**src/rtl/inst_decode_stage.sv**
```systemverilog
// inst_decode_stage: RV32I/RV64I instruction decode with registered-ready skid buffer
// Ports: clk, rst (sync, active-high), flush; in_valid/in_ready/in_inst/in_pc from fetch;
//        out_valid/out_ready plus decoded out_* fields to execute; ill_cnt saturating illegal count.
module inst_decode_stage #(
    parameter int XLEN  = 32,
    parameter int CNT_W = 16
) (
    input  logic             clk,
    input  logic             rst,
    input  logic             flush,
    input  logic             in_valid,
    output logic             in_ready,
    input  logic [31:0]      in_inst,
    input  logic [XLEN-1:0]  in_pc,
    output logic             out_valid,
    input  logic             out_ready,
    output logic [XLEN-1:0]  out_pc,
    output logic [2:0]       out_type,
    output logic [6:0]       out_opcode,
    output logic [2:0]       out_funct3,
    output logic [6:0]       out_funct7,
    output logic [4:0]       out_rs1,
    output logic [4:0]       out_rs2,
    output logic [4:0]       out_rd,
    output logic [XLEN-1:0]  out_imm,
    output logic             out_rd_we,
    output logic             out_illegal,
    output logic [CNT_W-1:0] ill_cnt
);
    localparam int W = 2 * XLEN + 37;
    localparam logic RV64 = (XLEN == 64);
    localparam logic [2:0] T_R = 3'd0, T_I = 3'd1, T_S = 3'd2, T_B = 3'd3, T_U = 3'd4, T_J = 3'd5, T_ILL = 3'd7;
    localparam logic [6:0] OP_LUI = 7'b0110111, OP_AUIPC = 7'b0010111, OP_JAL = 7'b1101111,
                           OP_JALR = 7'b1100111, OP_BRANCH = 7'b1100011, OP_LOAD = 7'b0000011,
                           OP_STORE = 7'b0100011, OP_IMM = 7'b0010011, OP_IMM32 = 7'b0011011,
                           OP_OP = 7'b0110011, OP_OP32 = 7'b0111011, OP_MISC = 7'b0001111,
                           OP_SYSTEM = 7'b1110011;
    logic [6:0] opc, f7, sh_up, sra_up;
    logic [2:0] f3, typ_raw, typ;
    logic [4:0] rs1, rs2, rd;
    logic ill, rd_we;
    logic signed [31:0] imm32;
    logic [XLEN-1:0] imm;
    logic [W-1:0] dec, out_q, out_d, skid_q, skid_d;
    logic out_valid_q, out_valid_d, skid_valid_q, skid_valid_d, in_ready_q;
    logic [CNT_W-1:0] cnt_q, cnt_d;
    logic in_hs, out_hs, out_free;
    assign opc = in_inst[6:0];
    assign rd  = in_inst[11:7];
    assign f3  = in_inst[14:12];
    assign rs1 = in_inst[19:15];
    assign rs2 = in_inst[24:20];
    assign f7  = in_inst[31:25];
    // Shift-amount upper bits: RV64 uses a 6-bit shamt, so only inst[31:26] must be checked.
    assign sh_up  = RV64 ? {1'b0, in_inst[31:26]} : in_inst[31:25];
    assign sra_up = RV64 ? 7'h10 : 7'h20;
    always_comb begin
        typ_raw = T_R;
        ill = 1'b0;
        case (opc)
            OP_LUI, OP_AUIPC:   typ_raw = T_U;
            OP_JAL:             typ_raw = T_J;
            OP_JALR:            begin typ_raw = T_I; ill = f3 != 3'd0; end
            OP_BRANCH:          begin typ_raw = T_B; ill = f3[2:1] == 2'b01; end
            OP_LOAD:            begin typ_raw = T_I; ill = f3 == 3'b111 || (!RV64 && (f3 == 3'b011 || f3 == 3'b110)); end
            OP_STORE:           begin typ_raw = T_S; ill = f3 > (RV64 ? 3'd3 : 3'd2); end
            OP_IMM:             begin typ_raw = T_I; ill = (f3 == 3'b001 && sh_up != 7'd0) || (f3 == 3'b101 && sh_up != 7'd0 && sh_up != sra_up); end
            OP_IMM32:           begin typ_raw = T_I; ill = !RV64; end
            OP_OP:              ill = !(f7 == 7'h00 || f7 == 7'h20) || (f7 == 7'h20 && f3 != 3'b000 && f3 != 3'b101);
            OP_OP32:            ill = !RV64;
            OP_SYSTEM, OP_MISC: typ_raw = T_I;
            default:            ill = 1'b1;
        endcase
    end
    assign imm32 = ill ? 32'sd0 :
                   typ_raw == T_I ? {{20{in_inst[31]}}, in_inst[31:20]} :
                   typ_raw == T_S ? {{20{in_inst[31]}}, in_inst[31:25], in_inst[11:7]} :
                   typ_raw == T_B ? {{19{in_inst[31]}}, in_inst[31], in_inst[7], in_inst[30:25], in_inst[11:8], 1'b0} :
                   typ_raw == T_U ? {in_inst[31:12], 12'b0} :
                   typ_raw == T_J ? {{11{in_inst[31]}}, in_inst[31], in_inst[19:12], in_inst[20], in_inst[30:21], 1'b0} :
                   32'sd0;
    assign imm   = XLEN'(imm32);
    assign typ   = ill ? T_ILL : typ_raw;
    assign rd_we = !ill && typ_raw != T_S && typ_raw != T_B && rd != 5'd0;
    assign dec   = {in_pc, typ, opc, f3, f7, rs1, rs2, rd, imm, rd_we, ill};
    assign in_hs    = in_valid && in_ready_q;
    assign out_hs   = out_valid_q && out_ready;
    assign out_free = !out_valid_q || out_ready;
    // Skid holds the older entry, so it always drains into the output before new input.
    always_comb begin
        out_valid_d  = out_free ? (skid_valid_q || in_hs) : out_valid_q;
        out_d        = out_free ? (skid_valid_q ? skid_q : (in_hs ? dec : out_q)) : out_q;
        skid_valid_d = out_free ? (skid_valid_q && in_hs) : (skid_valid_q || in_hs);
        skid_d       = in_hs && (skid_valid_q || !out_free) ? dec : skid_q;
        cnt_d        = out_hs && out_illegal && !(&cnt_q) ? cnt_q + 1'b1 : cnt_q;
        if (flush) begin
            out_valid_d  = 1'b0;
            skid_valid_d = 1'b0;
            cnt_d        = cnt_q;
        end
    end
    always_ff @(posedge clk) begin
        if (rst) begin
            out_q        <= '0;
            skid_q       <= '0;
            out_valid_q  <= 1'b0;
            skid_valid_q <= 1'b0;
            in_ready_q   <= 1'b0;
            cnt_q        <= '0;
        end else begin
            out_q        <= out_d;
            skid_q       <= skid_d;
            out_valid_q  <= out_valid_d;
            skid_valid_q <= skid_valid_d;
            in_ready_q   <= !skid_valid_d;
            cnt_q        <= cnt_d;
        end
    end
    assign {out_pc, out_type, out_opcode, out_funct3, out_funct7, out_rs1, out_rs2, out_rd, out_imm, out_rd_we, out_illegal} = out_q;
    assign out_valid = out_valid_q;
    assign in_ready  = in_ready_q;
    assign ill_cnt   = cnt_q;
endmodule

```
**config.mk**
```make
export PLATFORM = ihp-sg13g2
export DESIGN_NAME = inst_decode_stage
export DESIGN_NICKNAME = d
export VERILOG_FILES = /design/src/rtl/inst_decode_stage.sv
export SDC_FILE = /design/constraint.sdc
export NUM_CORES = 1
export LEC_CHECK = 0
export BUFFER_PORTS_ARGS = -buffer_cell sg13g2_buf_4
export CAP_MARGIN = 20
export CORE_UTILIZATION = 45
export CTS_CLUSTER_SIZE = 4
export DETAILED_ROUTE_END_ITERATION = 16
export HOLD_SLACK_MARGIN = 0.12
export PLACE_DENSITY = 0.66
export SLEW_MARGIN = 20
export SYNTH_ARGS = -nofsm -noshare
export SYNTH_HDL_FRONTEND = slang
export SYNTH_SLANG_ARGS = --single-unit
```
**constraint.sdc**
```tcl
create_clock -name clk -period 3.95 [get_ports clk]
set_clock_uncertainty 0.1 [all_clocks]
set_input_delay 0.395 -clock clk [delete_from_list [all_inputs] [get_ports clk]]
set_output_delay 0.395 -clock clk [all_outputs]
set_load 0.02 [all_outputs]
```
== Word-level counts from Yosys, hierarchy flattened ==
Index checks and enable logic that the tools add are counted.

* Register bits: 221
* Latch bits: 0
* RAM bits: 0
* Memory bits (read-only): 0
* Output and inout port bits: 119
* Word-level logic and storage cells: 90
* Memories kept: 0

* Add/subtract/negate cells: 1
* Multiply operators: 0
* Divide/modulo/power cells: 0
* $lt $le $gt $ge: 1
* Equal/unequal tests: 28
* Shift-type cells: 0
* Muxes and demuxes: 13
* Bitwise operators: 1
* Reductions and logical operators: 40

{| class="wikitable"
|+ Operators by type and width
! kind !! count
|-
| 101-bit two-way mux || 2
|-
| 32-bit two-way mux || 6
|-
| 7-bit by 6-bit == test with 1-bit output, second input constant || 4
|-
| 7-bit == test, second input constant || 4
|-
| 7-bit by 5-bit == test with 1-bit output, second input constant || 3
|-
| 16-bit by 1-bit adder with 16-bit output, second input constant || 1
|-
| 16-bit AND reduction || 1
|-
| 3-bit == test, second input constant || 5
|-
| 3-bit case mux with 5 select lines || 1
|-
| 1-bit logical AND || 14
|-
| 3-bit by 2-bit == test with 1-bit output, second input constant || 3
|-
| 1-bit logical OR || 8
|-
| 7-bit by 2-bit == test with 1-bit output, second input constant || 1
|-
| 7-bit by 4-bit == test with 1-bit output, second input constant || 1
|-
| 7-bit zero test || 1
|-
| 7-bit by 6-bit inequality test with 1-bit output, second input constant || 1
|-
| 1-bit case mux with 7 select lines || 1
|-
| 7-bit nonzero test || 1
|-
| 3-bit by 1-bit == test with 1-bit output, second input constant || 2
|-
| 1-bit zero test || 6
|-
| 3-bit by 2-bit inequality test with 1-bit output, second input constant || 2
|-
| 6-bit OR reduction || 1
|-
| 5-bit nonzero test || 1
|-
| 5-bit OR reduction || 1
|-
| 10 further kinds || 13
|}

== Logic depth before layout (Yosys ltp) ==
Gate-level depths: netlist of run 1.

* Depth in word-level cells: 12
* Depth in mapped cells: 11
* Depth with buffers taken out: 6

== Least setup slack after synthesis of run 1 ==
OpenSTA, ideal clock, no wires.

* Path type: input-to-reg
* Start point: in in_inst[5]
* End point: reg skid_q[13]
* Arrival: 1.487 ns
* Setup slack: 2.233 ns
* Stages: 10
* Path through: buf_8 > or2_1 > o21ai_1 > a22oi_1 > nor4_2 > buf_4 > nand3_1 > buf_4 > buf_4 > o21ai_1

* Longest elaborated chain between the ends: 10

{| class="wikitable"
|+ RTL lines
! element !! RTL line !! text
|-
| start, declared || 13 || <nowiki>input logic [31:0] in_inst,</nowiki>
|-
| 7-bit == test, or another cell as far along || 60 || <nowiki>case (opc)</nowiki>
|-
| 6-bit OR reduction (no line) or 2-bit OR reduction (tied branches) || -- ||
|-
| 3-bit case mux with 5 select lines || 60 ||
|-
| 3-bit == test || 80 || <nowiki>typ_raw == T_J ? {{11{in_inst[31]}}, in_inst[31], in_inst[19:12], in_inst[20], in_inst[30:21], 1'b0} :</nowiki>
|-
| 32-bit two-way mux || 80 ||
|-
| 32-bit two-way mux || 79 || <nowiki>typ_raw == T_U ? {in_inst[31:12], 12'b0} :</nowiki>
|-
| 32-bit two-way mux || 78 || <nowiki>typ_raw == T_B ? {{19{in_inst[31]}}, in_inst[31], in_inst[7], in_inst[30:25], in_inst[11:8], 1'b0} :</nowiki>
|-
| 32-bit two-way mux || 77 || <nowiki>typ_raw == T_S ? {{20{in_inst[31]}}, in_inst[31:25], in_inst[11:7]} :</nowiki>
|-
| 32-bit two-way mux || 76 || <nowiki>typ_raw == T_I ? {{20{in_inst[31]}}, in_inst[31:20]} :</nowiki>
|-
| 32-bit two-way mux (*) || 75 || <nowiki>assign imm32 = ill ? 32'sd0 :</nowiki>
|-
| end signal, assigned || 112 || <nowiki>skid_q <= skid_d;</nowiki>
|-
| end, declared || 44 || <nowiki>logic [W-1:0] dec, out_q, out_d, skid_q, skid_d;</nowiki>
|}

Every way passes the cells marked *; elsewhere a longest branch is shown, timed or not.
A chain may end at the register's enable or synchronous reset.

== Worst setup path in the final report of run 1 ==
* Start point: reg out_valid_q (netlist: out_valid)
* End point: reg skid_q[39]

* Longest elaborated chain between the ends: 5

{| class="wikitable"
|+ RTL lines
! element !! RTL line !! text
|-
| start, declared || 45 || <nowiki>logic out_valid_q, out_valid_d, skid_valid_q, skid_valid_d, in_ready_q;</nowiki>
|-
| start signal, assigned || 113 || <nowiki>out_valid_q <= out_valid_d;</nowiki>
|-
| 1-bit zero test || 88 || <nowiki>assign out_free = !out_valid_q || out_ready;</nowiki>
|-
| 1-bit logical OR || 88 ||
|-
| 1-bit zero test || 94 || <nowiki>skid_d = in_hs && (skid_valid_q || !out_free) ? dec : skid_q;</nowiki>
|-
| 1-bit logical OR || 94 ||
|-
| 1-bit logical AND || 94 ||
|}

No other way between the ends.

==> impl_metrics.yaml, run 1 <==
worst_setup_path:
  end_kind: "flip-flop"
  crit_type: "reg2reg"
  crit_path_max_fanout: 8
  arrival_ps: 2220
  cp_data_required_time_ps: 4040
  startpoint_type: "flip-flop"
  cp_common_cell: "buf_1"
  cp_cell_sequence: "nor2b_1 > nor2_1 > nor2b_1 > buf_1 > buf_1 > buf_1 > buf_1 > nand2_1 > a21oi_1"
  critical_path.startpoint: "out_valid"
  cpMaxStageDelayCell: "nor2b_1"
  r2r_start: "out_valid"
  worst_path_largest_cell_delay_ps: 300
routing:
  dr.pass1.iters: 4
  drcViolationCount: 0
  wl_per_cell_um: 25.4
  final_antenna_net_count: 0
  via_per_inst: 5.51
  wl_um: 42900
  dr_total_vias: 9312
  drt_iter0_markers: 467
global_routing:
  grt_antenna_before_repair: 0
  track_usage: 0.0941
  grt_pass1_wl_um: 67600
  gr-usage-metal2: 0.227
  grt-busiest-layer: "Metal2"
  metal4_usage: 0
  gr-total-overflow: 0
  grt_pass1_vias: 9858
  globalRoutemetal3Util: 0.157
  grt_max_degree: 9
cells_and_area:
  layout.nets: 1759
  drive_above_1_share: 0.153
  multi_input_area_um2: 8060
  postLayoutCoreUtil: 0.621
  final_area_um2: 27000
  area.growth.synth_to_final_pct: 36.2
  n_fill_cell: 2245
  antenna_cells: 0
  regArea_um2: 10800
timing:
  finalHoldViolCount: 0
  fin_crit_sh: 0.540
  setup_viol_count_final: 0
  fmax_mhz: 469
  drv_slew: 0
  fin_crit_ps: 2130
  worst_pin_slew_ps: 482
  drv_fanout: 0
  rsz0062_at_grt: "no"
  setup_tns_ps: 0
  slew_headroom: 0.808
placed_design:
  gp_congestion: 0.519
  dpl-instance-area_um2: 24100
  port_buffers: 187
  dpl.hpwl_um: 33400
synth:
  postSynthCellCount: 1200
  synth_area_per_cell_um2: 16.5
  yosys_warnings: 1
  yosysSeqAreaShare: 0.546
  ys_seq_elements: 221
  synth_area_um2: 19800
  yosysUniqueCellTypes: 33
clocking:
  cts_made_buffers: 65
  worstSkewPairLatency_ps: 320
  cts_resized: 0
  post-cts-setup-buffer-count: 0
  htreeDepth: 3
  cts_tree: "done"
  cts.hold.buffers_added: 6
  clk_pin_slew_ps: 20
  cts_buffer_depth: 3
  clk_root_buffer_cell: "buf_8"
  cts_sinks: 221
floorplan:
  die_h_um: 245
  ios: 188
  start_util: 0.456
  dieArea_um2: 60000
  fp.dieW_um: 245
  row_count: 55
  coreArea_um2: 43500
  taps: 0
worst_hold_path:
  hp-start: "in_pc[11]"
  hp-class: "in2reg"
pwr:
  powerDensity_nw_per_um2: 242
  vdd_drop_max_v: 0.00526
  cellLeakagePower_nw: 1210
status:
  status: "complete, no violations"
flow_run:
  drv_cap: 0
[Yosys cell counts]
| cell | n | area, um2 |
|---|---|---|
| a21o_1 | 25 | 318 |
| a21oi_1 | 120 | 1090 |
| a21oi_2 | 1 | 14.5 |
| a221oi_1 | 19 | 276 |
| a22oi_1 | 6 | 65.1 |
| and2_1 | 12 | 109 |
| and3_1 | 5 | 63.5 |
| and4_1 | 3 | 43.5 |
| buf_1 | 95 | 689 |
| buf_2 | 5 | 45.4 |
| buf_4 | 6 | 87.1 |
| buf_8 | 1 | 23.6 |
| dfrbpq_1 | 221 | 10800 |
| inv_1 | 14 | 76.2 |
| inv_2 | 1 | 7.26 |
| mux2_1 | 60 | 1090 |
| nand2_1 | 202 | 1470 |
| nand2b_1 | 5 | 45.4 |
| nand3_1 | 31 | 281 |
| nand3b_1 | 4 | 50.8 |
| nand4_1 | 6 | 65.3 |
| nor2_1 | 166 | 1200 |
| nor2b_1 | 3 | 27.2 |
| nor3_1 | 79 | 717 |
| nor4_1 | 2 | 21.8 |
| nor4_2 | 3 | 65.3 |
| o21ai_1 | 79 | 717 |
| or2_1 | 4 | 36.3 |
| or3_1 | 3 | 38.1 |
| or4_1 | 3 | 43.5 |
| tiehi | 1 | 7.26 |
| xnor2_1 | 6 | 87.1 |
| xor2_1 | 9 | 131 |
[where the power goes]
group	total [mW]	switching (mW)	internal (mW)
clock network	3.06	0.855	2.21
logic	0.346	0.198	0.147
registers	3.13	0.0219	3.11
[per-stage QoR]
| stage | hold WS [ps] | total power [mW] | setup slack [ps] | instances |
|---|---|---|---|---|
| final | 150 | 6.54 | 1820 | 1690 |
| after global routing | 123 | 6.70 | 1650 | 1690 |
| after CTS | 123 | 6.56 | 1850 | 1689 |
| after detailed placement | 176 | 3.49 | 1670 | 1616 |
| after global placement | 173 | 3.49 | 1670 | 1616 |
| after floorplan | 162 | 3.32 | 2230 | 1420 |
[per-layer routing]
metal	up-vias	wire length (um)
Metal1	5006	-
Metal2	4211	22600
Metal3	91	19900
Metal4	4	431
Metal5	-	10
[layout make-up]
type / instances / area share
Clock buffer: 65 / 0.102
Clock inverter: 2 / 0.000470
Inverter: 15 / 0.00309
Multi-Input combinational cell: 856 / 0.298
Sequential cell: 221 / 0.401
Tie cell: 221 / 0.0594
Timing Repair Buffer: 310 / 0.136
[logic make-up (layout without fill, tap and decap cells)]
kind of cell    Yosys count  in the layout  share of synthesized area
xor+xnor                 15             15                     0.0110
compound gates          250            250                      0.125
flops                   221            221                      0.546
simple gates            531            531                      0.216
mux                      60             60                     0.0549
buf+inv                 122            392                     0.0469
other cells               1            221                   0.000366
[cells in the final DEF, fill, tap and decap left out, types with 15 or more instances in the layout]
cell and count:
a21oi_1 120, nand3_1 31, mux2_1 60, nor2_1 166, nor3_1 79, a221oi_1 19, buf_1 116, buf_4 187
buf_16 56, nand2_1 202, tiehi 221, dfrbpq_1 221, a21o_1 25, inv_1 15, o21ai_1 79
[state kept, by name, summed over array words and instances (netlist names)]
signal        flops
out_valid         1
skid_q          101
skid_valid_q      1
out_q           101
in_ready          1
ill_cnt          16
[worst paths after layout]
check                to  slack, ps  depth (start not counted)
max reg2reg  skid_q[39]       1820                          9
min          skid_q[80]        150                          3
min reg2reg  skid_q[19]        180                          2
max          skid_q[39]       1820                          9
[critical path, delay by kind of cell (launching register included)]
family                 cells  cell delay [ps]
buffers and inverters      4              830
DFF                        1              220
and+or+nand+nor            4              780
AOI/OAI and AO/OA          1               70
Note: power is estimated with default switching activity, not from simulation.
==> inputs of run 2 (changes only) <==
- PLACE_DENSITY: 0.66 -> 0.69
- clock period: 3.95 -> 1.8 ns (I/O delays scaled with it)
==> run 2 against run 1 <==
Worst hold slack better by 13 ps; design area is 5.2% higher; setup slack worse by 1800 ps; wire length is 5.2% higher; largest power group unchanged; critical endpoint is now out_q[26]; flip-flop and latch count stayed put.
==> impl_metrics.yaml, run 2 (synthesis gave the netlist of run 1 again) <==
status:
  status: "complete, no violations"
global_routing:
  gr-total-overflow: 0
  track_usage: 0.0979
  grt_pass1_vias: 10200
  grt_antenna_before_repair: 0
  grt_max_degree: 9
  grt_pass1_wl_um: 70000
timing:
  fmax_mhz: 563
  drv_slew: 0
  fin_crit_sh: 0.986
  drv_fanout: 0
  finalWorstSetupSlack_ps: 25.1
  rsz0062_at_grt: "yes"
  finalHoldViolCount: 0
  worst_pin_slew_ps: 389
  slew_headroom: 0.845
  setup_viol_count_final: 0
  fin_crit_ps: 1770
floorplan:
  start_util: 0.456
  dieArea_um2: 60000
  fp.dieW_um: 245
  row_count: 55
  taps: 0
  ios: 188
  die_h_um: 245
  coreArea_um2: 43500
clocking:
  clk_pin_slew_ps: 20
  worstSkewPairLatency_ps: 330
  cts_buffer_depth: 3
  cts_made_buffers: 65
  cts_tree: "done"
  htreeDepth: 3
  cts_sinks: 221
  clk_root_buffer_cell: "buf_8"
worst_setup_path:
  timing.rr.end: "out_q[46]"
  arrival_ps: 1850
  startpoint_type: "input pin"
  cp_data_required_time_ps: 1880
  crit_path_max_fanout: 6
  r2r_start: "skid_valid_q"
  reg2reg_slack_ps: 170
  worstRegToRegCells: 7
  crit_type: "in2reg"
  end_kind: "flip-flop"
worst_hold_path:
  hp-class: "in2reg"
  hp-start: "in_valid"
  worstHoldPathCells: 4
  hold_path_end: "skid_valid_q"
cells_and_area:
  final_cell_mix: "221 x dfrbpq_1, 221 x tiehi, 201 x nand2_1"
  final_cells: 1788
  layout.nets: 1857
  area.growth.synth_to_final_pct: 43.3
  n_fill_cell: 2125
  drive_above_1_share: 0.162
  final_area_um2: 28400
  antenna_cells: 0
routing:
  dr_total_vias: 9798
  dr.pass1.iters: 5
  via_per_inst: 5.48
  wl_um: 45100
  final_antenna_net_count: 0
  drcViolationCount: 0
  drt_iter0_markers: 521
  wl_per_cell_um: 25.2
pwr:
  cellLeakagePower_nw: 1160
  vdd_drop_max_v: 0.0122
  powerDensity_nw_per_um2: 509
placed_design:
  gp_congestion: 0.537
  dp_worst_setup_slack_ps: 26.5
  port_buffers: 187
  dpl.hpwl_um: 34200
  dpl-instance-area_um2: 24500
  dp_cells: 1646
flow_run:
  drv_cap: 0
-- run 2: worst max-delay path by stage --
stage	to	slack, ps	startpoint	cells after the start
2_1_floorplan	ill_cnt[13]	270	ill_cnt[1]	8
3_3_place_gp	out_q[31]	90	in_inst[28]	8
3_5_place_dp	skid_q[27]	30	in_inst[5]	9
4_1_cts	skid_q[27]	7	in_inst[29]	10
5_1_grt	skid_q[27]	-20	in_inst[28]	10
6_report	out_q[26]	30	in_inst[28]	9
-- run 2: through the flow --
step           total power [mW]  hold WS (ps)  utilization  TNS [ps]
6_report                   14.4           163        0.653         0
5_1_grt                    14.8           154        0.653      -115
4_1_cts                    14.5           138        0.651         0
3_5_place_dp               7.67           179        0.562         0
3_3_place_gp               7.67           172        0.562         0
2_1_floorplan              7.29           139            -         0
-- run 2: repair_timing --
action / in CTS / in global routing
setup buffers: 0 / 7
endpoints found under the setup margin: 0 / 54
gates resized for setup: 0 / 7
hold buffers: 68 / 0
hold endpoints to repair: 179 / 0
-- run 2: per-layer routing --
layer   global-route usage  vias to the layer above  routed length (um)
Metal1                   -                     5225                   -
Metal2               0.239                     4403               23700
Metal3               0.160                      170               20300
Metal4            0.000936                        0                1040
Metal5                   0                        -                   0
-- run 2: power by group --
| group | internal (mW) | switching (mW) |
|---|---|---|
| combinational | 0.406 | 0.462 |
| clock | 4.84 | 1.87 |
| sequential | 6.82 | 0.0503 |
| total | 12.1 | 2.38 |
-- run 2: worst max-delay path: stages --
cell	delay, ps
dlygate4sd3_1	360
buf_4	110
or4_1	200
nor3_1	90
a221oi_1	150
nor4_2	260
buf_2	170
a21oi_2	130
a221oi_1	200
-- run 2: area by class of cell --
type / count / area, um2 / share of cell area
Inverter: 15 / 83.5 / 0.00294
Clock inverter: 2 / 12.7 / 0.000447
Multi-Input combinational cell: 856 / 8070 / 0.284
Sequential cell: 221 / 10800 / 0.381
Clock buffer: 65 / 2750 / 0.0969
Timing Repair Buffer: 408 / 5050 / 0.178
Tie cell: 221 / 1600 / 0.0565
==> inputs of run 3 (changes only) <==
- BUFFER_PORTS_ARGS: -buffer_cell sg13g2_buf_4 -> -buffer_cell sg13g2_buf_2
==> run 3 against run 2 <==
Flip-flop and latch count is the same; count of clock-buffer cells in the layout is the same; critical path depth grew 1; power shrank 0.56%; utilization shrank 2.5 points; largest cell class unchanged.
==> impl_metrics.yaml, run 3 (synthesis gave the netlist of run 1 again) <==
floorplan:
  die_h_um: 245
  taps: 0
  row_count: 55
  dieArea_um2: 60000
  ios: 188
  start_util: 0.456
  fp.dieW_um: 245
  coreArea_um2: 43500
worst_setup_path:
  crit_type: "in2reg"
  critical-path-top-delay-family: "buffers and inverters"
  cpMaxStageDelayCell: "dlygate4sd3_1"
  end_kind: "flip-flop"
  cp_cell_sequence: "buf_2 > dlygate4sd3_1 > buf_1 > nor2b_1 > o21ai_1 > a22oi_1 > nor4_2 > buf_4 > nand2_2 > a221oi_1"
  cp_data_required_time_ps: 1870
  arrival_ps: 1810
  worst_path_largest_cell_delay_ps: 390
  crit_path_max_fanout: 6
  path_buf_inv: 4
  startpoint_type: "input pin"
timing:
  setup_viol_count_final: 0
  drv_slew: 0
  fmax_mhz: 574
  drv_fanout: 0
  whs_ps: 138
  setup_tns_ps: 0
  worst_pin_slew_ps: 322
  fin_crit_sh: 0.968
  rsz0062_at_grt: "no"
  slew_headroom: 0.872
  finalHoldViolCount: 0
  fin_crit_ps: 1740
routing:
  dr.pass1.iters: 4
  metal4_length_um: 1190
  drcViolationCount: 0
  via_per_inst: 5.55
  wirelength_metal2_um: 23600
  wl_um: 45100
  final_antenna_net_count: 0
  wl_per_cell_um: 25.3
  dr_total_vias: 9875
  drt_iter0_markers: 546
  wl_metal3_um: 20300
clocking:
  htreeDepth: 3
  cts_made_buffers: 65
  cts_sinks: 221
  cts_buffer_depth: 3
  worstSkewPairLatency_ps: 330
  cts_tree: "done"
  clk_root_buffer_cell: "buf_8"
  clk_pin_slew_ps: 20
global_routing:
  grt_antenna_before_repair: 0
  track_usage: 0.0978
  gr-total-overflow: 0
  grt_pass1_vias: 10200
  grt_max_degree: 9
  grt_pass1_wl_um: 69900
placed_design:
  dpl-instance-area_um2: 23500
  dpl.hpwl_um: 34100
  gp_congestion: 0.541
  port_buffers: 187
status:
  status: "complete, no violations"
worst_hold_path:
  hp-class: "in2reg"
pwr:
  vdd_drop_max_v: 0.00854
  cellLeakagePower_nw: 1200
  powerDensity_nw_per_um2: 526
flow_run:
  drv_cap: 0
cells_and_area:
  area.growth.synth_to_final_pct: 37.8
  layout.nets: 1849
  multi_input_area_um2: 8080
  final_area_um2: 27300
  regArea_um2: 10800
  final_cell_mix: "221 x dfrbpq_1, 221 x tiehi, 211 x buf_2"
  drive_above_1_share: 0.165
  n_fill_cell: 2191
  antenna_cells: 0
## run 3: through the flow
stage	cells	total power, mW	utilization	setup WS, ps
after floorplan	1420	7.29	-	271
after global routing	1780	14.7	0.628	0.340
after global placement	1647	7.58	0.539	42.8
after detailed placement	1647	7.59	0.539	-35.2
final	1780	14.4	0.628	57.1
after CTS	1779	14.4	0.627	38.1
## run 3: cell type report
class	instances	area share
sequential	221	0.396
multi-input combinational	856	0.296
timing repair buffer	400	0.145
clock buffer	65	0.101
tie	221	0.0587
inverter	15	0.00306
clock inverter	2	0.000465
## run 3: path summary, 6_finish.rpt
path / startpoint / end / slack (ps) / depth (start not counted)
worst min-delay path: in_inst[28] / skid_q[52] / 140 / 4
worst min register to register: skid_q[1] / skid_q[1] / 180 / 2
worst max-delay path: in_inst[6] / out_q[30] / 60 / 10
worst max register to register: ill_cnt[1] / ill_cnt[3] / 170 / 7
## run 3: worst register-to-register path, stage delays in order (launching register included)
cell	delay, ps
dfrbpq_1	230
nand4_1	150
buf_1	130
nor4_1	260
a21oi_1	300
nand4_1	130
xor2_1	160
nor2_1	60
## run 3: timing repair
action,in CTS,in global routing
setup endpoints to repair,0,43
endpoints found under the hold margin,163,0
hold buffers,65,0
resized for setup,0,8
setup buffers,0,1
## run 3: layer usage
layer	vias to the layer above	global-route usage	part of all wire
Metal1	5206	-	-
Metal5	-	0	0.00031
Metal2	4492	0.243	0.52
Metal4	2	0.0000720	0.026
Metal3	175	0.157	0.45
## run 3: where the power goes
group | internal (mW) | switching (mW) | total [mW]
clock | 4.84 | 1.88 | 6.72
combinational | 0.327 | 0.457 | 0.784
sequential | 6.82 | 0.0429 | 6.86
total | 12.0 | 2.38 | 14.4
